==> src/rtl/elevator_pkg.sv <==
// Shared types for the elevator scheduler: car state encodings and travel direction.
// Latency: n/a (types and constants only).
// Backpressure: n/a.
package elevator_pkg;

   // Encodings are visible on the sim_state output and consumed by the display side.
   typedef enum logic [1:0] {
      IDLE        = 2'b00,
      MOVING_UP   = 2'b01,
      MOVING_DOWN = 2'b10,
      DOOR_OPEN   = 2'b11
   } sim_state_t;

   typedef enum logic {
      DIR_UP   = 1'b0,
      DIR_DOWN = 1'b1
   } dir_t;

   localparam int MAX_FLOORS = 16;

endpackage

==> src/rtl/elevator_req_search.sv <==
// Pending-request search around a floor: any request above, any below, one here.
// Latency: purely combinational.
// Backpressure: none.
// Ports: pending (request bitmask), cur_floor (floor to search around) ->
//        any_above, any_below, here.
module elevator_req_search
   import elevator_pkg::*;
#(
   parameter int NUM_FLOORS = 16,
   parameter int FW         = $clog2(NUM_FLOORS)
) (
   input  logic [NUM_FLOORS-1:0] pending,
   input  logic [FW-1:0]         cur_floor,
   output logic                  any_above,
   output logic                  any_below,
   output logic                  here
);

   if (NUM_FLOORS < 2 || NUM_FLOORS > MAX_FLOORS) begin : g_bad_floors
      $error("elevator_req_search: NUM_FLOORS out of range");
   end

   always_comb begin
      any_above = 1'b0;
      any_below = 1'b0;
      for (int f = 0; f < NUM_FLOORS; f++) begin
         if (pending[f] && (f > int'(cur_floor))) any_above = 1'b1;
         if (pending[f] && (f < int'(cur_floor))) any_below = 1'b1;
      end
   end

   assign here = pending[cur_floor];

endmodule

==> src/rtl/elevator_scheduler.sv <==
// SCAN elevator controller: latches floor calls, steps the car one floor per travel interval, holds doors.
// Latency: a request is visible on destination one cycle after its pulse; motion/door timing advances on tick.
// Backpressure: none; requests are always accepted (OR-ed into the pending mask).
// Ports: clk, rst (sync active-high), tick (timing enable), req (call pulses) ->
//        destination (pending mask), sim_state, cur_floor, door_open.
// Optional: ELEVATOR_ESTOP_EN adds input estop, which freezes state, floor and counters while high.
module elevator_scheduler
   import elevator_pkg::*;
#(
   parameter int NUM_FLOORS   = 16,
   parameter int TRAVEL_TICKS = 4,
   parameter int DOOR_TICKS   = 6
) (
   input  logic                          clk,
   input  logic                          rst,
`ifdef ELEVATOR_ESTOP_EN
   input  logic                          estop,
`endif
   input  logic                          tick,
   input  logic [NUM_FLOORS-1:0]         req,
   output logic [NUM_FLOORS-1:0]         destination,
   output logic [1:0]                    sim_state,
   output logic [$clog2(NUM_FLOORS)-1:0] cur_floor,
   output logic                          door_open
);

   localparam int FW      = $clog2(NUM_FLOORS);
   localparam int CNT_MAX = (TRAVEL_TICKS > DOOR_TICKS) ? TRAVEL_TICKS : DOOR_TICKS;
   localparam int CW      = $clog2(CNT_MAX) + 1;

   sim_state_t            state_q, state_d;
   dir_t                  dir_q, dir_d;
   logic [FW-1:0]         floor_q, floor_d;
   logic [NUM_FLOORS-1:0] pend_q, pend_d;
   logic [CW-1:0]         travel_cnt_q, travel_cnt_d;
   logic [CW-1:0]         door_cnt_q, door_cnt_d;

   logic                  freeze;
   logic                  adv;
   logic                  moving;
   logic                  arrive;
   logic [FW-1:0]         search_floor;
   logic [NUM_FLOORS-1:0] search_onehot;
   logic [NUM_FLOORS-1:0] pend_all;
   logic                  any_above, any_below, here;

`ifdef ELEVATOR_ESTOP_EN
   assign freeze = estop;
`else
   assign freeze = 1'b0;
`endif

   assign adv    = tick & ~freeze;
   assign moving = (state_q == MOVING_UP) || (state_q == MOVING_DOWN);
   assign arrive = adv && moving && (travel_cnt_q == CW'(TRAVEL_TICKS - 1));

   // All decisions in a cycle concern a single floor: the floor being arrived at
   // on a terminal travel tick, otherwise the floor the car is on.
   always_comb begin
      search_floor = floor_q;
      if (arrive) begin
         search_floor = (state_q == MOVING_UP) ? floor_q + FW'(1) : floor_q - FW'(1);
      end
      search_onehot = NUM_FLOORS'(1) << search_floor;
   end

   // Same-cycle requests take part in decisions, so a call landing on the arrival
   // floor stops the car. Calls for the floor whose door is open are dropped.
   assign pend_all = (pend_q | req) & ~((state_q == DOOR_OPEN) ? search_onehot : '0);

   elevator_req_search #(
      .NUM_FLOORS (NUM_FLOORS),
      .FW         (FW)
   ) u_search (
      .pending   (pend_all),
      .cur_floor (search_floor),
      .any_above (any_above),
      .any_below (any_below),
      .here      (here)
   );

   always_comb begin
      state_d      = state_q;
      dir_d        = dir_q;
      floor_d      = floor_q;
      pend_d       = pend_all;
      travel_cnt_d = travel_cnt_q;
      door_cnt_d   = door_cnt_q;

      case (state_q)
         IDLE: begin
            if (!freeze) begin
               if (here) begin
                  state_d = DOOR_OPEN;
                  pend_d  = pend_all & ~search_onehot;
               end else if (any_above && any_below) begin
                  state_d = (dir_q == DIR_UP) ? MOVING_UP : MOVING_DOWN;
               end else if (any_above) begin
                  state_d = MOVING_UP;
                  dir_d   = DIR_UP;
               end else if (any_below) begin
                  state_d = MOVING_DOWN;
                  dir_d   = DIR_DOWN;
               end
            end
         end

         MOVING_UP, MOVING_DOWN: begin
            if (arrive) begin
               travel_cnt_d = '0;
               floor_d      = search_floor;
               if (here) begin
                  state_d = DOOR_OPEN;
                  pend_d  = pend_all & ~search_onehot;
               end else if ((state_q == MOVING_UP) ? any_above : any_below) begin
                  state_d = state_q;
               end else begin
                  state_d = IDLE;
               end
            end else if (adv) begin
               travel_cnt_d = travel_cnt_q + CW'(1);
            end
         end

         DOOR_OPEN: begin
            if (adv) begin
               if (door_cnt_q == CW'(DOOR_TICKS - 1)) begin
                  door_cnt_d = '0;
                  state_d    = IDLE;
               end else begin
                  door_cnt_d = door_cnt_q + CW'(1);
               end
            end
         end

         default: state_d = IDLE;
      endcase
   end

   always_ff @(posedge clk) begin
      if (rst) begin
         state_q      <= IDLE;
         dir_q        <= DIR_UP;
         floor_q      <= '0;
         pend_q       <= '0;
         travel_cnt_q <= '0;
         door_cnt_q   <= '0;
      end else begin
         state_q      <= state_d;
         dir_q        <= dir_d;
         floor_q      <= floor_d;
         pend_q       <= pend_d;
         travel_cnt_q <= travel_cnt_d;
         door_cnt_q   <= door_cnt_d;
      end
   end

   assign destination = pend_q;
   assign sim_state   = state_q;
   assign cur_floor   = floor_q;
   // Only DOOR_OPEN drives the door, so a frozen moving car always reports it closed.
   assign door_open   = (state_q == DOOR_OPEN);

endmodule

==> config.mk <==
export PLATFORM = asap7
export DESIGN_NAME = elevator_scheduler
export DESIGN_NICKNAME = d
export VERILOG_FILES = /design/src/rtl/elevator_pkg.sv /design/src/rtl/elevator_req_search.sv /design/src/rtl/elevator_scheduler.sv
export SDC_FILE = /design/constraint.sdc
export NUM_CORES = 1
export LEC_CHECK = 0
export BUFFER_PORTS_ARGS = -buffer_cell BUFx2_ASAP7_75t_R
export CORE_ASPECT_RATIO = 1.5
export CORE_UTILIZATION = 55
export CORNER = BC
export DETAILED_ROUTE_END_ITERATION = 10
export GPL_TIMING_DRIVEN = 1
export PLACE_DENSITY = 0.78
export SKIP_CTS_REPAIR_TIMING = 1
export SYNTH_ARGS = -nofsm -noshare
export SYNTH_HDL_FRONTEND = slang
export SYNTH_SLANG_ARGS = --single-unit
==> constraint.sdc <==
# times in ps, capacitances in fF
create_clock -name clk -period 690 [get_ports clk]
set_input_delay 69 -clock clk [delete_from_list [all_inputs] [get_ports clk]]
set_output_delay 69 -clock clk [all_outputs]
set_load 2 [all_outputs]
==> asap7_excerpts/config.mk <==
# Excerpt of asap7/config.mk
# A value set with ?= is a default, which the design's own settings replace.
export DONT_USE_CELLS          = *x1p*_ASAP7* *xp*_ASAP7*
export DONT_USE_CELLS          += SDF* ICG*
export IO_PLACER_H             ?= M4
export IO_PLACER_V             ?= M5
export PLACE_DENSITY ?= 0.60
export MIN_ROUTING_LAYER       ?= M2
export MIN_CLK_ROUTING_LAYER   ?= M4
export MAX_ROUTING_LAYER       ?= M7
==> asap7_excerpts/tech.lef <==
# Excerpt of asap7/lef/asap7_tech_1x_201209.lef
LAYER M1
  TYPE ROUTING ;
  DIRECTION VERTICAL ;
  PITCH 0.036 ;
  WIDTH 0.018 ;
END M1
LAYER M2
  TYPE ROUTING ;
  DIRECTION HORIZONTAL ;
  WIDTH 0.018 ;
  PITCH 0.045 0.036 ;
END M2
LAYER M3
  TYPE ROUTING ;
  DIRECTION VERTICAL ;
  PITCH 0.036 ;
  WIDTH 0.018 ;
END M3
LAYER M4
  TYPE ROUTING ;
  DIRECTION HORIZONTAL ;
  PITCH 0.048 ;
  WIDTH 0.024 ;
END M4
LAYER M5
  TYPE ROUTING ;
  DIRECTION VERTICAL ;
  PITCH 0.048 ;
  WIDTH 0.024 ;
END M5
LAYER M6
  TYPE ROUTING ;
  DIRECTION HORIZONTAL ;
  PITCH 0.064 ;
  WIDTH 0.032 ;
END M6
LAYER M7
  TYPE ROUTING ;
  DIRECTION VERTICAL ;
  PITCH 0.064 ;
  WIDTH 0.032 ;
  TYPE ROUTING ;
  DIRECTION VERTICAL ;
END M7
# Excerpt of asap7/lef/asap7sc7p5t_28_R_1x_220121a.lef
SITE asap7sc7p5t
  CLASS CORE ;
  SIZE 0.054 BY 0.270 ;
END asap7sc7p5t
==> asap7_excerpts/setRC.tcl <==
# Excerpt of asap7/setRC.tcl
# kohm/um and fF/um, for estimates until the routed wires are extracted.
set_layer_rc -layer M2 -resistance 4.62311E-02 -capacitance 1.84542E-01
set_layer_rc -layer M3 -resistance 3.63251E-02 -capacitance 1.53955E-01
set_layer_rc -layer M4 -resistance 2.03083E-02 -capacitance 1.89434E-01
set_layer_rc -layer M5 -resistance 1.93005E-02 -capacitance 1.71593E-01
set_layer_rc -layer M6 -resistance 1.18619E-02 -capacitance 1.76146E-01
set_layer_rc -layer M7 -resistance 1.25311E-02 -capacitance 1.47030E-01
set_wire_rc -signal -resistance 3.23151E-02 -capacitance 1.73323E-01
set_wire_rc -clock -resistance 5.13971E-02 -capacitance 1.44549E-01
==> asap7_excerpts/cells.lib <==
/* An excerpt, not the whole library; the values are those that the flow read. Cells: for some kinds
   of gate, the type with the most instances after synthesis of the first run. Some cells of the
   worst setup path after layout of the first run are included. Some of that path's arcs have their
   delay table, in full. Units and nominal conditions, the same in each file, are given once. Other
   cells, attributes and tables are omitted. */
/* asap7/lib/NLDM/asap7sc7p5t_INVBUF_RVT_FF_nldm_220122.lib.gz */
library (asap7sc7p5t_INVBUF_RVT_FF_nldm_211120) {
  delay_model : table_lookup;
  capacitive_load_unit (1,ff);
  leakage_power_unit : "1pW";
  time_unit : "1ps";
  voltage_unit : "1V";
  nom_temperature : 0;
  nom_voltage : 0.77;
  operating_conditions (PVT_0P77V_0C) {
    process : 1;
    temperature : 0;
    voltage : 0.77;
  }
  cell (INVx1_ASAP7_75t_R) {
    area : 0.04374;
    leakage_power () {
      value : 32.6162;
    }
    pin (Y) {
      direction : output;
      function : "!A";
    }
    pin (A) {
      direction : input;
      capacitance : 0.683716;
    }
  }
}
/* asap7/lib/NLDM/asap7sc7p5t_SIMPLE_RVT_FF_nldm_211120.lib.gz */
library (asap7sc7p5t_SIMPLE_RVT_FF_nldm_250407) {
  lu_table_template (delay_template_7x7) {
    variable_1 : input_net_transition;
    variable_2 : total_output_net_capacitance;
  }
  cell (AND2x2_ASAP7_75t_R) {
    area : 0.08748;
    cell_leakage_power : 91.3895;
    leakage_power () {
      value : 91.3895;
    }
    pin (Y) {
      direction : output;
      function : "(A * B)";
    }
    pin (A) {
      direction : input;
      capacitance : 0.565527;
    }
    pin (B) {
      direction : input;
      capacitance : 0.577011;
    }
  }
  cell (AND4x1_ASAP7_75t_R) {
    area : 0.10206;
    pin (Y) {
      direction : output;
      function : "(A * B * C * D)";
      timing () {
        related_pin : "D";
        timing_sense : positive_unate;
        timing_type : combinational;
        cell_rise (delay_template_7x7) {
          index_1 ("5, 10, 20, 40, 80, 160, 320");
          index_2 ("0.72, 1.44, 2.88, 5.76, 11.52, 23.04, 46.08");
          values ( \
            "21.5407, 24.4278, 29.2699, 37.665, 53.196, 83.5155, 143.911", \
            "22.1376, 25.022, 29.858, 38.2563, 53.791, 84.1086, 144.489", \
            "23.1777, 26.0617, 30.894, 39.2961, 54.8279, 85.1505, 145.556", \
            "24.6138, 27.5692, 32.4811, 40.9674, 56.5559, 86.8762, 147.269", \
            "26.7493, 29.7651, 34.758, 43.3363, 59.0565, 89.5232, 149.919", \
            "29.9204, 33.1069, 38.3001, 47.0652, 62.9146, 93.4259, 153.977", \
            "34.1975, 37.717, 43.3561, 52.6223, 68.9572, 99.7136, 160.329" \
          );
        }
      }
    }
    pin (A) {
      direction : input;
      capacitance : 0.65759;
    }
    pin (B) {
      direction : input;
      capacitance : 0.613859;
    }
    pin (C) {
      direction : input;
      capacitance : 0.612111;
    }
    pin (D) {
      direction : input;
      capacitance : 0.630056;
    }
  }
  cell (NAND2x1_ASAP7_75t_R) {
    area : 0.08748;
    cell_leakage_power : 73.0228;
    leakage_power () {
      value : 73.0228;
    }
    pin (Y) {
      direction : output;
      function : "(!A) + (!B)";
    }
    pin (A) {
      direction : input;
      capacitance : 1.07898;
    }
    pin (B) {
      direction : input;
      capacitance : 1.08055;
    }
  }
  cell (NAND2x2_ASAP7_75t_R) {
    area : 0.1458;
    pin (Y) {
      direction : output;
      function : "(!A) + (!B)";
      timing () {
        related_pin : "B";
        timing_sense : negative_unate;
        timing_type : combinational;
        cell_rise (delay_template_7x7) {
          index_1 ("5, 10, 20, 40, 80, 160, 320");
          index_2 ("1.44, 2.88, 5.76, 11.52, 23.04, 46.08, 92.16");
          values ( \
            "6.34255, 8.44249, 12.4331, 20.1678, 35.4578, 65.9191, 126.773", \
            "7.92297, 10.0419, 14.0515, 21.8378, 37.182, 67.673, 128.519", \
            "10.1703, 12.9648, 17.418, 25.23, 40.6147, 71.1516, 132.055", \
            "13.4707, 17.103, 22.9483, 32.1045, 47.5638, 78.1597, 139.102", \
            "18.4065, 23.1983, 30.8732, 42.9056, 61.3501, 92.3147, 153.208", \
            "26.0384, 32.2279, 42.4121, 58.3301, 82.613, 119.963, 181.664", \
            "38.362, 46.5426, 59.8287, 80.7345, 113.105, 162.384, 237.035" \
          );
        }
      }
    }
    pin (A) {
      direction : input;
      capacitance : 2.09909;
    }
    pin (B) {
      direction : input;
      capacitance : 2.22176;
    }
  }
}
/* asap7/lib/NLDM/asap7sc7p5t_SEQ_RVT_FF_nldm_220123.lib */
library (asap7sc7p5t_SEQ_RVT_FF_nldm_220123) {
  lu_table_template (delay_template_7x7) {
    variable_1 : input_net_transition;
    variable_2 : total_output_net_capacitance;
  }
  cell (DFFHQNx1_ASAP7_75t_R) {
    area : 0.2916;
    leakage_power () {
      value : 150.698;
    }
    pin (QN) {
      direction : output;
      function : "IQN";
      timing () {
        related_pin : "CLK";
        timing_sense : non_unate;
        timing_type : rising_edge;
        cell_rise (delay_template_7x7) {
          index_1 ("5, 10, 20, 40, 80, 160, 320");
          index_2 ("0.72, 1.44, 2.88, 5.76, 11.52, 23.04, 46.08");
          values ( \
            "33.7549, 37.0862, 42.5329, 51.6495, 67.6078, 98.0141, 158.312", \
            "35.3278, 38.6193, 44.0722, 53.2093, 69.1807, 99.5755, 159.863", \
            "37.8917, 41.225, 46.6707, 55.7888, 71.7458, 102.15, 162.447", \
            "41.5975, 44.9369, 50.3807, 59.4977, 75.4545, 105.863, 166.15", \
            "46.4214, 49.7606, 55.2055, 64.3239, 80.2705, 110.691, 170.977", \
            "52.6827, 56.0193, 61.4665, 70.5944, 86.5556, 116.977, 177.287", \
            "60.1412, 63.481, 68.9239, 78.0464, 94.0076, 124.42, 184.711" \
          );
        }
      }
    }
    pin (CLK) {
      direction : input;
      capacitance : 0.52201;
    }
    pin (D) {
      direction : input;
      capacitance : 0.62135;
    }
    ff (IQN,IQNN) {
      clocked_on : "CLK";
      next_state : "!D";
    }
  }
}
**Word level (Yosys, flattened, before mapping)**

Cells that the tools add are included.

- Flip-flop bits (word level): 31
- Bits of input ports: 19
- Output and inout port bits: 23
- Word-level logic and storage cells: 157

- Add/subtract/negate cells: 4
- Magnitude comparators: 31
- Eq/ne operators: 10
- Shifts and indexed selects: 1
- Muxes and demuxes: 55
- Bitwise gates (word level): 7
- Reductions and logical operators: 43

Operator list:

| kind | number |
|---|---|
| $mux 16 | 3 |
| $mux 1 | 34 |
| $logic_and 1x1->1 | 33 |
| $and 16x16->16 | 2 |
| $gt 4x4->1 const A | 8 |
| $not 16->16 | 2 |
| $pmux 16 s2 | 1 |
| $lt 4x4->1 const A | 7 |
| $mux 2 | 10 |
| $mux 4 | 5 |
| $gt 3x4->1 const A | 4 |
| $lt 3x4->1 const A | 4 |
| $or 16x16->16 | 1 |
| $shl 1x4->16 const A | 1 |
| $add 4x1->4 const B | 3 |
| $gt 2x4->1 const A | 2 |
| $lt 1x4->1 const A | 2 |
| $lt 2x4->1 const A | 2 |
| $pmux 2 s3 | 1 |
| $reduce_and 2->1 | 3 |
| $lt 4x5->1 const B | 1 |
| $ne 5x5->1 const B | 1 |
| $reduce_and 5->1 | 1 |
| $bmux 1 s4 | 1 |
| other kinds (15) | 19 |

**Logic depth before layout (Yosys ltp)**

Gate-level depths: netlist of the first run.

- Depth after elaboration: 30
- Mapped depth: 14
- Gate-level depth less buffers: 11

**Cells and area by module**

Synthesis of the first run repeated with hierarchy kept, for this count alone.

- Cells, all modules: 322
- Area, all modules: 36.975 um^2

Modules (own cells, without submodules):

| module | instances | cells an instance | area an instance (um^2) | sequential area each (um^2) |
|---|---|---|---|---|
| elevator_scheduler | 1 | 242 | 29.189 | 9.040 |
| elevator_req_search | 1 | 80 | 7.786 | 0.000 |

**Worst setup path after synthesis of the first run**

OpenSTA, ideal clock, no wires.

- Path type: register to register
- Start point: register state_q[0], in the netlist sim_state[0]
- End point: register state_q[0], in the netlist sim_state[0]
- Setup time: 15.4 ps
- Arrival: 342.3 ps
- Data required time: 674.6 ps
- Path slack: 332.4 ps
- Cell stages (with the launch flop): 13
- Path buffers: 1
- Period minus slack after synthesis: 357.6 ps
- Path through: DFFHQNx1 -> XOR2x1 -> AND5x2 -> OA21x2 -> XNOR2x2 -> BUFx3 -> AO21x1 -> AO32x1 -> OR5x1 -> OA211x2 -> AO21x2 -> NAND3x1 -> AND4x2

- Word-level cells in the longest chain between the ends: 29
- Elaborated cells between the ends (all ways): 120
- Those cells by class: order compare: 30; eq/ne: 8; shift: 1; mux: 42; bitwise: 2; reduce/logical: 37

Ends and longest elaborated chain:

| what | RTL line | source |
|---|---|---|
| start, declared | elevator_scheduler.sv:31 | `sim_state_t state_q, state_d;` |
| start signal, assigned | elevator_scheduler.sv:149 | `state_q <= state_d;` |
| branches (longest 29 deep; another with $gt 1x4->1) | -- |  |

Several ways; the timed one is not identified. The select of a mux whose other input is x is not followed.
A chain may end at the register's enable or synchronous reset.

**Worst setup path after layout of the first run**

- Start point: register state_q[0], in the netlist sim_state[0]
- End point: register pend_q[8], in the netlist destination[8]

- Word-level cells in the longest chain between the ends: 14
- Elaborated cells between the ends (all ways): 21
- Those cells by class: eq/ne: 3; shift: 1; mux: 8; bitwise: 4; reduce/logical: 5

Ends and longest elaborated chain:

| what | RTL line | source |
|---|---|---|
| $eq 2x1->1 or $eq 2x2->1 (tied branches) | elevator_scheduler.sv:54, elevator_scheduler.sv:62, elevator_scheduler.sv:90 |  |
| $logic_or 1x1->1 | elevator_scheduler.sv:54 | `assign moving = (state_q == MOVING_UP) \|\| (state_q == MOVING_DOWN);` |
| $logic_and 1x1->1 (2 in series) | elevator_scheduler.sv:55 | `assign arrive = adv && moving && (travel_cnt_q == CW'(TRAVEL_TICKS - 1));` |
| $mux 4 | elevator_scheduler.sv:61 | `if (arrive) begin` |
| $shl 1x4->16 | elevator_scheduler.sv:64 | `search_onehot = NUM_FLOORS'(1) << search_floor;` |
| $mux 16 | elevator_scheduler.sv:69 | `assign pend_all = (pend_q \| req) & ~((state_q == DOOR_OPEN) ? search_onehot : '0);` |
| $not 16->16 | elevator_scheduler.sv:69 |  |
| $and 16x16->16 | elevator_scheduler.sv:69 |  |
| $bmux 1 s4 | elevator_req_search.sv:32 | `assign here = pending[cur_floor];` |
| $mux 1 (implied by the code) | elevator_req_search.sv:32 |  |
| $mux 16 | elevator_scheduler.sv:93, elevator_scheduler.sv:112 |  |
| $mux 16 | elevator_scheduler.sv:109 | `if (arrive) begin` |
| $pmux 16 s2 * | elevator_scheduler.sv:90 | `case (state_q)` |
| end signal, assigned | elevator_scheduler.sv:152 | `pend_q <= pend_d;` |
| end, declared | elevator_scheduler.sv:34 | `logic [NUM_FLOORS-1:0] pend_q, pend_d;` |

Every way passes the cells marked *; elsewhere a longest branch is shown, timed or not. The select of a mux whose other input is x is not followed.

**Cells and area after synthesis of the first run, for the excerpt's cell types**

Instances and area:

| cell | number | area of all instances (um^2) |
|---|---|---|
| INVx1 | 40 | 1.750 |
| DFFHQNx1 | 31 | 9.040 |
| AND2x2 | 23 | 2.012 |
| NAND2x1 | 20 | 1.750 |
| AND4x1 | 12 | 1.225 |
| NAND2x2 | 2 | 0.292 |
| types not in the excerpt (38) | 208 | 23.197 |
| total | 336 | 39.264 |

**Slew, load and delay along the final worst setup path of the first run**

Extracted parasitics: loads include the wires, and delays are computed at the effective capacitance, not at the whole load.

- Path type: register to register
- Launch clock arrival: 36.6 ps

Arc by arc:

| cell | arc | edge in and out | wire delay to the input (ps) | input transition (ps) | fanout | output load (fF) | arc delay (ps) | arrival at the output (ps) |
|---|---|---|---|---|---|---|---|---|
| DFFHQNx1 | CLK->QN | rise->rise | 0.0 | 19.3 | 14 | 13.63 | 76.6 | 113.2 |
| XOR2x1 | A->Y | rise->rise | 1.5 | 90.2 | 3 | 2.97 | 30.8 | 145.6 |
| AND5x2 | D->Y | rise->rise | 0.1 | 34.7 | 9 | 7.92 | 43.2 | 188.9 |
| OAI21x1 | B->Y | rise->fall | 0.5 | 32.4 | 3 | 3.98 | 20.3 | 209.8 |
| XNOR2x1 | B->Y | fall->fall | 0.2 | 27.2 | 22 | 19.74 | 55.1 | 265.0 |
| OR4x1 | C->Y | fall->fall | 5.8 | 100.3 | 2 | 1.22 | 39.5 | 310.3 |
| AO32x1 | A2->Y | fall->fall | 0.1 | 14.0 | 1 | 0.72 | 22.3 | 332.6 |
| OA211x2 | A2->Y | fall->fall | 0.1 | 9.2 | 1 | 1.11 | 22.7 | 355.4 |
| OR4x1 | C->Y | fall->fall | 0.2 | 10.3 | 8 | 8.27 | 46.8 | 402.4 |
| NAND2x2 | B->Y | fall->rise | 1.0 | 49.5 | 6 | 5.27 | 23.3 | 426.7 |
| OR4x1 | D->Y | rise->rise | 0.6 | 32.3 | 1 | 0.76 | 17.4 | 444.6 |
| AND4x1 | D->Y | rise->rise | 0.1 | 9.3 | 1 | 0.79 | 22.3 | 467.0 |

- Arrival: 467.1 ps
- Data required time: 719.1 ps
- Path slack: 252.1 ps

==> results of run 1 <==
## worst paths after layout
kind | from | endpoint | slack, ps | depth (start not counted)
setup / recovery | sim_state[0]$_SDFFE_PP0P_ | destination[8]$_SDFF_PP0_ | 252 | 11
hold / removal | door_cnt_q[0]$_SDFFE_PP0P_ | door_cnt_q[0]$_SDFFE_PP0P_ | 46 | 2
setup reg to reg | sim_state[0]$_SDFFE_PP0P_ | destination[8]$_SDFF_PP0_ | 252 | 11
hold reg to reg | door_cnt_q[0]$_SDFFE_PP0P_ | door_cnt_q[0]$_SDFFE_PP0P_ | 46 | 2
## logic make-up after synthesis
group	after synthesis
DFF	31
AOI/OAI and AO/OA	104
and+or+nand+nor	131
xor gates and xnor gates	11
buffers and inverters	59
## through the flow
stage                     cells  util, %
after floorplan             336        -
after global placement      435     61.0
after detailed placement    435     61.0
after CTS                   441     61.6
after global routing        441     61.6
final                       441     61.6
## critical path: cells and delay by family, from the launching register on
kind	cells	cell delay [ps]
AO/OA/AOI/OAI	3	65
XOR/XNOR	2	86
flip-flops	1	77
AND/OR/NAND/NOR	6	193
## report_power, final
group	internal [mW]	total (mW)	switching [mW]
sequential	0.0799	0.0937	0.0138
clock	0.0116	0.0341	0.0225
combinational	0.0593	0.129	0.0702
total	0.151	0.257	0.106
## layout by cell type, fill, tap and decap left out, drive strengths merged, types with 15 or more instances in the layout
master  instances
AO21           17
AND3           15
AND2           24
OA211          19
INV            41
OA21           18
BUF            47
NAND2          22
DFFHQN         31
OR2            15
## final cells by class
| class | instances | area (sq um) | area share [%] |
|---|---|---|---|
| Multi-Input combinational cell | 246 | 26.8 | 61.9 |
| Inverter | 41 | 1.81 | 4.17 |
| Clock buffer | 6 | 0.437 | 1.01 |
| Sequential cell | 31 | 9.04 | 20.9 |
| Timing Repair Buffer | 41 | 2.99 | 6.90 |
| Tap cell | 76 | 2.22 | 5.11 |
## metal layers
metal	vias to the layer above	global-route usage, %	part of all wire, %
M1	1264	-	-
M2	1728	17.7	31
M3	206	24.4	56
M4	35	2.36	9.1
M5	0	3.57	4.0
M6	0	0	0
M7	-	0	0
## flip-flops by register name, indices dropped and copies added, names as in the netlist
name,count
destination,16
dir_q,1
travel_cnt_q,4
cur_floor,4
sim_state,2
door_cnt_q,4
==> qor.yml, run 1 <==
wl_m2_um: 270
synth_area_sq_um: 39.3
fin_ws_ps: 252
fin_area_sq_um: 43.3
tns_ps: 0
ys_seq_area_share_pct: 23.0
wl_m3_um: 496
clock_skew_ps: 3.58
critPathMaxStageDelay_ps: 77
wl_m4_um: 80
synth_top_area_cell: "DFFHQNx1"
startpoint_type: "flop"
drt_wl_total_um: 883
cts_inserted_buffers: 5
dieArea_sq_um: 110
area_growth_syn_to_layout_pct: 10.4
arrival_ps: 467
cap_violations: 0
cts_buffer_depth: 2
synth_comb_area_leader: "compound AO/OA/AOI/OAI gates"
crit_fanout: 22
worst_pin_slew_ps: 127
via_per_inst: 7.33
clkTransAtPathRegs_ps: 19
min_period_ps: 438
ir_drop_uv: 1190
critPathKind: "reg -> reg"
synth_top_area_share_pct: 23.0
hold_viol: 0
clock-root-buffer: "BUFx2"
clock_sinks: 31
fin_nets: 385
yosysWarnings: 1
status: "finished, final reports clean"
synth_flop_cell: "DFFHQNx1"
rsz0062_at_grt: "false"
diodes: 0
dr.first_iter.drc_count: 69
synth_area_per_cell_sq_um: 0.117
end_kind: "flop"
synth_simple_gate_area_share_pct: 31.9
grt_pass1_vias: 3114
avgRoutedWirePerCell_um: 2.00
post-route-drc-count: 0
async_reset_ff_share_pct: 0
grt_use_total_pct: 10.1
fin_crit_sh_pct: 63.5
ys_ff_latch: 31
grt_overflow_total: 0
fmax_mhz: 2280
initial_core_util_pct: 55.8
hpwl_um: 683
grt_pass1_wl_um: 1400
pin_count: 42
path_cells: "XOR2x1 > AND5x2 > OAI21x1 > XNOR2x1 > OR4x1 > AO32x1 > OA211x2 > OR4x1 > NAND2x2 > OR4x1 > AND4x1"
synth-compound-area-share_pct: 31.9
cts_tree: "built"
port-buffer-count: 41
via_count: 3233
synthTopCellsByArea: "DFFHQNx1, OA211x2, AND2x2"
drv_slew: 0
core_area_sq_um: 70.4
finalPower_uw: 257
fillers: 412
power_density_mw_per_mm2: 5940
htreeDepth: 2
synth_common_cells: "INVx1, DFFHQNx1, AND2x2, NAND2x1, OA211x2"
synthAdderAreaFrac_pct: 0
grt_max_degree: 25
drive_above_1_share_pct: 39.7
worstSkewPairLatency_ps: 38
setup_viol: 0
hp-class: "reg -> reg"
cpMaxStageDelayCell: "DFFHQNx1"
required_ps: 719
final_antenna_net_count: 0
gp_congestion: 0.590
fp.dieH_um: 12.3
netlist_instances: 336
yosys.area_share.xor_xnor_pct: 4.57
yosysMostFrequentCell: "INVx1"
placed_area_sq_um: 42.9
slew_headroom_pct: 60.2
num_rows: 38
die_w_um: 8.90
leakagePower_nw: 28.2
drt_pass1_iterations: 4
ys_types: 44
synth_nets: 355
whs_ps: 45.6
cp_common_cell: "OR4x1"
place_worst_setup_slack_ps: 255
Power figures use the tool's default switching activity.
==> run 2, diff against run 1 <==
==> constraint.sdc (replaced) <==
# times in ps, capacitances in fF
create_clock -name clk -period 450 [get_ports clk]
set_input_delay 45 -clock clk [delete_from_list [all_inputs] [get_ports clk]]
set_output_delay 45 -clock clk [all_outputs]
set_load 2 [all_outputs]
==> qor.yml, run 2 (synthesized netlist as in run 1, its figures left out) <==
post-route-drc-count: 0
final_common_cell: "BUFx2"
min_from: "req[10]"
via_per_inst: 7.47
tns_ps: 0
critPathMaxStageDelay_ps: 62
r2r_slack_ps: 44
worst_pin_slew_ps: 125
wl_m3_um: 461
rr_endpoint: "destination[0]$_SDFF_PP0_"
dr.first_iter.drc_count: 89
fillers: 444
hold_depth: 3
area_growth_syn_to_layout_pct: 12.2
crit_buf_inv: 0
ir_drop_uv: 1810
num_rows: 38
fmax_mhz: 2460
avgRoutedWirePerCell_um: 1.97
dieArea_sq_um: 110
required_ps: 481
worstRegToRegCells: 11
pin_count: 42
clock_skew_ps: 3.72
hp-class: "in -> reg"
grt_max_degree: 25
p_sw_share_pct: 39.8
wl_m4_um: 84
grt_use_total_pct: 10.0
critPathKind: "reg -> reg"
cp_common_cell: "OR4x1"
leakagePower_nw: 28.9
sequentialPowerShare_pct: 32.5
drt_pass1_iterations: 4
clkTransAtPathRegs_ps: 21
status: "finished, final reports clean"
grt_pass1_vias: 3113
gp_congestion: 0.576
dp_cells: 440
via_count: 3339
cp_top_family: "simple AND/OR/NAND/NOR gates"
largest_reg_flops: 16
clock-root-buffer: "BUFx2"
multiInputGateArea_sq_um: 26.8
fp.dieH_um: 12.3
drive_above_1_share_pct: 40.7
drt_wl_total_um: 882
initial_core_util_pct: 55.8
power_density_mw_per_mm2: 9510
path_cells: "XOR2x1 > AND5x2 > OA21x2 > XNOR2x2 > OR4x1 > AO32x1 > OA211x2 > OR4x1 > NAND2x2 > OR4x1 > AND4x1"
cts_inserted_buffers: 5
rsz0062_at_grt: "false"
crit_fanout: 23
grt_overflow_total: 0
htreeDepth: 2
mostFrequentLayoutCells: "BUFx2, INVx1, DFFHQNx1"
core_area_sq_um: 70.4
cap_violations: 0
startpoint_type: "flop"
fin_crit_sh_pct: 90.3
cts_buffer_depth: 2
port-buffer-count: 41
clock_power_share_pct: 17.4
final_antenna_net_count: 0
setup_viol: 0
finalNonFillerCells: 447
drv_slew: 0
min_period_ps: 406
min_to: "destination[10]$_SDFF_PP0_"
diodes: 0
whs_ps: 24.8
grt_pass1_wl_um: 1400
fin_nets: 390
wl_m2_um: 274
internal_power_uw: 252
arrival_ps: 437
end_kind: "flop"
die_w_um: 8.90
hold_viol: 0
slew_headroom_pct: 60.9
switchingPower_uw: 167
worstSkewPairLatency_ps: 39
r2r_start: "sim_state[1]$_SDFFE_PP0P_"
p_comb_share_pct: 50.2
cpMaxStageDelayCell: "DFFHQNx1"
cts_tree: "built"
hpwl_um: 680
regArea_sq_um: 9.04
clock_sinks: 31
run 2: per-stage QoR:
step	util (%)	power [mW]	setup slack (ps)	area, sq um
after detailed placement	61.6	0.349	46.6	43.3
after global placement	61.6	0.348	50.8	43.3
after floorplan	-	0.317	92.4	39.3
after CTS	62.6	0.418	48.4	44.0
after global routing	62.6	0.430	35.0	44.0
final	62.6	0.419	43.7	44.0
run 2: layer usage:
layer	vias up	track usage, %	share of wire, %
M4	56	2.85	9.5
M7	-	0	0
M6	0	0	0
M3	250	22.4	52
M2	1758	17.9	31
M5	0	5.40	6.9
M1	1275	-	-
run 2: cell type report:
cell class	instances	area share (%)
Multi-Input combinational cell	246	60.9
Sequential cell	31	20.5
Timing Repair Buffer	46	7.78
Tap cell	76	5.03
Inverter	41	4.10
Clock buffer	7	1.62
run 2: power groups by stage:
stage | Sequential, mW | Combinational [mW] | Clock (mW)
2_1_floorplan | 0.138 | 0.179 | 0
3_3_place_gp | 0.140 | 0.208 | 0
3_5_place_dp | 0.140 | 0.208 | 0
4_1_cts | 0.136 | 0.209 | 0.0732
5_1_grt | 0.137 | 0.218 | 0.0755
6_report | 0.136 | 0.210 | 0.0727
run 2: worst max-delay path by stage:
stage	depth (start not counted)	slack, ps	start	endpoint
after floorplan	12	92	sim_state[0]$_SDFFE_PP0P_	sim_state[0]$_SDFFE_PP0P_
after global placement	11	51	sim_state[1]$_SDFFE_PP0P_	destination[4]$_SDFF_PP0_
after detailed placement	12	47	sim_state[1]$_SDFFE_PP0P_	destination[1]$_SDFF_PP0_
after CTS	12	48	sim_state[1]$_SDFFE_PP0P_	destination[0]$_SDFF_PP0_
after global routing	12	35	sim_state[1]$_SDFFE_PP0P_	destination[8]$_SDFF_PP0_
final	11	44	sim_state[1]$_SDFFE_PP0P_	destination[0]$_SDFF_PP0_
run 2: worst min-delay path, stage by stage:
cell and delay (ps):
BUFx2 12, OAI22x1 10, AOI211x1 9
==> run 3, diff against run 2 <==
--- a/config.mk
+++ b/config.mk
@@ -9,10 +9,12 @@
 export CORE_ASPECT_RATIO = 1.5
 export CORE_UTILIZATION = 55
 export CORNER = BC
+export CTS_BUF_LIST = BUFx8_ASAP7_75t_R
 export DETAILED_ROUTE_END_ITERATION = 10
 export GPL_TIMING_DRIVEN = 1
 export PLACE_DENSITY = 0.78
 export SKIP_CTS_REPAIR_TIMING = 1
+export SKIP_LAST_GASP = 1
 export SYNTH_ARGS = -nofsm -noshare
 export SYNTH_HDL_FRONTEND = slang
 export SYNTH_SLANG_ARGS = --single-unit
==> qor.yml, run 3 (synthesized netlist as in run 1, its figures left out) <==
clock_skew_ps: 1.60
power_density_mw_per_mm2: 10100
final_antenna_net_count: 0
clkTransAtPathRegs_ps: 11
avgRoutedWirePerCell_um: 1.96
grtUsagem4_pct: 3.04
drt_wl_total_um: 875
hpwl_um: 680
fin_crit_sh_pct: 89.9
rsz0062_at_grt: "false"
dieArea_sq_um: 110
required_ps: 478
clock-root-buffer: "BUFx8"
hold_viol: 0
utilization_pct: 63.2
tns_ps: 0
num_rows: 38
end_kind: "flop"
grt_pass1_vias: 3134
pin_count: 42
area_growth_syn_to_layout_pct: 13.2
core_area_sq_um: 70.4
slew_headroom_pct: 61.1
largest_reg_flops: 16
p_sw_share_pct: 37.6
drt_pass1_iterations: 4
arrival_ps: 432
ir_drop_uv: 2290
post-route-drc-count: 0
clock_sinks: 31
htreeDepth: 2
dr.first_iter.drc_count: 78
sequentialPowerShare_pct: 30.7
grt_use_total_pct: 10.1
worst_pin_slew_ps: 124
mostFrequentLayoutCells: "BUFx2, INVx1, DFFHQNx1"
drive_above_1_share_pct: 40.7
switchingPower_uw: 168
setup_viol: 0
worstSkewPairLatency_ps: 36
fp.dieH_um: 12.3
startpoint_type: "flop"
cap_violations: 0
via_count: 3346
fmax_mhz: 2470
fin_nets: 390
grtUsagem2_pct: 17.9
status: "finished, final reports clean"
die_w_um: 8.90
busiest_layer: "M3"
grtUsagem3_pct: 22.6
critPathKind: "reg -> reg"
hp-class: "in -> reg"
final_common_cell: "BUFx2"
grt_pass1_wl_um: 1400
min_period_ps: 404
clock_power_share_pct: 22.3
leakagePower_nw: 29.3
gp_congestion: 0.576
cts_buffer_depth: 2
diodes: 0
crit_fanout: 23
cts_tree: "built"
initial_core_util_pct: 55.8
drv_slew: 0
p_comb_share_pct: 47.0
via_per_inst: 7.49
internal_power_uw: 279
port-buffer-count: 41
grt_overflow_total: 0
cts_inserted_buffers: 5
grt_max_degree: 25
==> run 3: cell types whose count changed in the layout (fill, tap and decap cells not counted), sizes merged <==
cell,delta
BUF,-1
INV,+1
==> run 3: path summary, 6_finish.rpt <==
check	startpoint	endpoint	slack (ps)	depth (start not counted)
worst max-delay path	sim_state[1]$_SDFFE_PP0P_	destination[8]$_SDFF_PP0_	46	11
worst min-delay path	rst	destination[7]$_SDFF_PP0_	29	2
worst max register to register	sim_state[1]$_SDFFE_PP0P_	destination[8]$_SDFF_PP0_	46	11
worst min register to register	door_cnt_q[0]$_SDFFE_PP0P_	door_cnt_q[0]$_SDFFE_PP0P_	46	2
==> run 3: worst max-delay path: stages (launching register included) <==
cell,delay (ps)
DFFHQNx1,60
XOR2x1,27
AND5x2,43
OA21x2,22
XNOR2x2,47
OR4x1,36
AO32x1,22
OA211x2,22
OR4x1,47
NAND2x2,24
OR4x1,17
AND4x1,22
==> run 3: power by group through the flow <==
stage | logic, mW | clock network [mW] | registers [mW]
floorplan | 0.179 | 0 | 0.138
global placement | 0.208 | 0 | 0.140
detailed placement | 0.208 | 0 | 0.140
CTS | 0.209 | 0.101 | 0.137
global route | 0.218 | 0.104 | 0.138
finish | 0.210 | 0.0997 | 0.137
==> run 3: through the flow <==
| stage | instance area [sq um] | instances | total power, mW | worst slack [ps] | hold WS [ps] |
|---|---|---|---|---|---|
| 2_1_floorplan | 39.3 | 336 | 0.317 | 92.4 | 43.6 |
| 3_3_place_gp | 43.3 | 440 | 0.348 | 50.8 | 44.4 |
| 3_5_place_dp | 43.3 | 440 | 0.349 | 46.6 | 45.5 |
| 4_1_cts | 44.4 | 447 | 0.447 | 50.3 | 29.1 |
| 5_1_grt | 44.4 | 447 | 0.460 | 37.1 | 29.2 |
| 6_report | 44.4 | 447 | 0.447 | 45.6 | 29.3 |
==> run 3: layout make-up <==
class                   instances  area, sq um
multi-input cells             246         26.8
fillers                       437         25.9
flip-flops and latches         31         9.04
repair buffers                 46         3.43
well taps                      76         2.22
inverters                      41         1.81
clock buffers                   6         1.05
clock inverters                 1       0.0583
==> run 3: per-layer routing <==
| metal | vias up | routed length (um) |
|---|---|---|
| M2 | 1763 | 275 |
| M6 | 0 | 0 |
| M3 | 250 | 458 |
| M7 | - | 0 |
| M1 | 1276 | - |
| M4 | 57 | 84 |
| M5 | 0 | 57 |
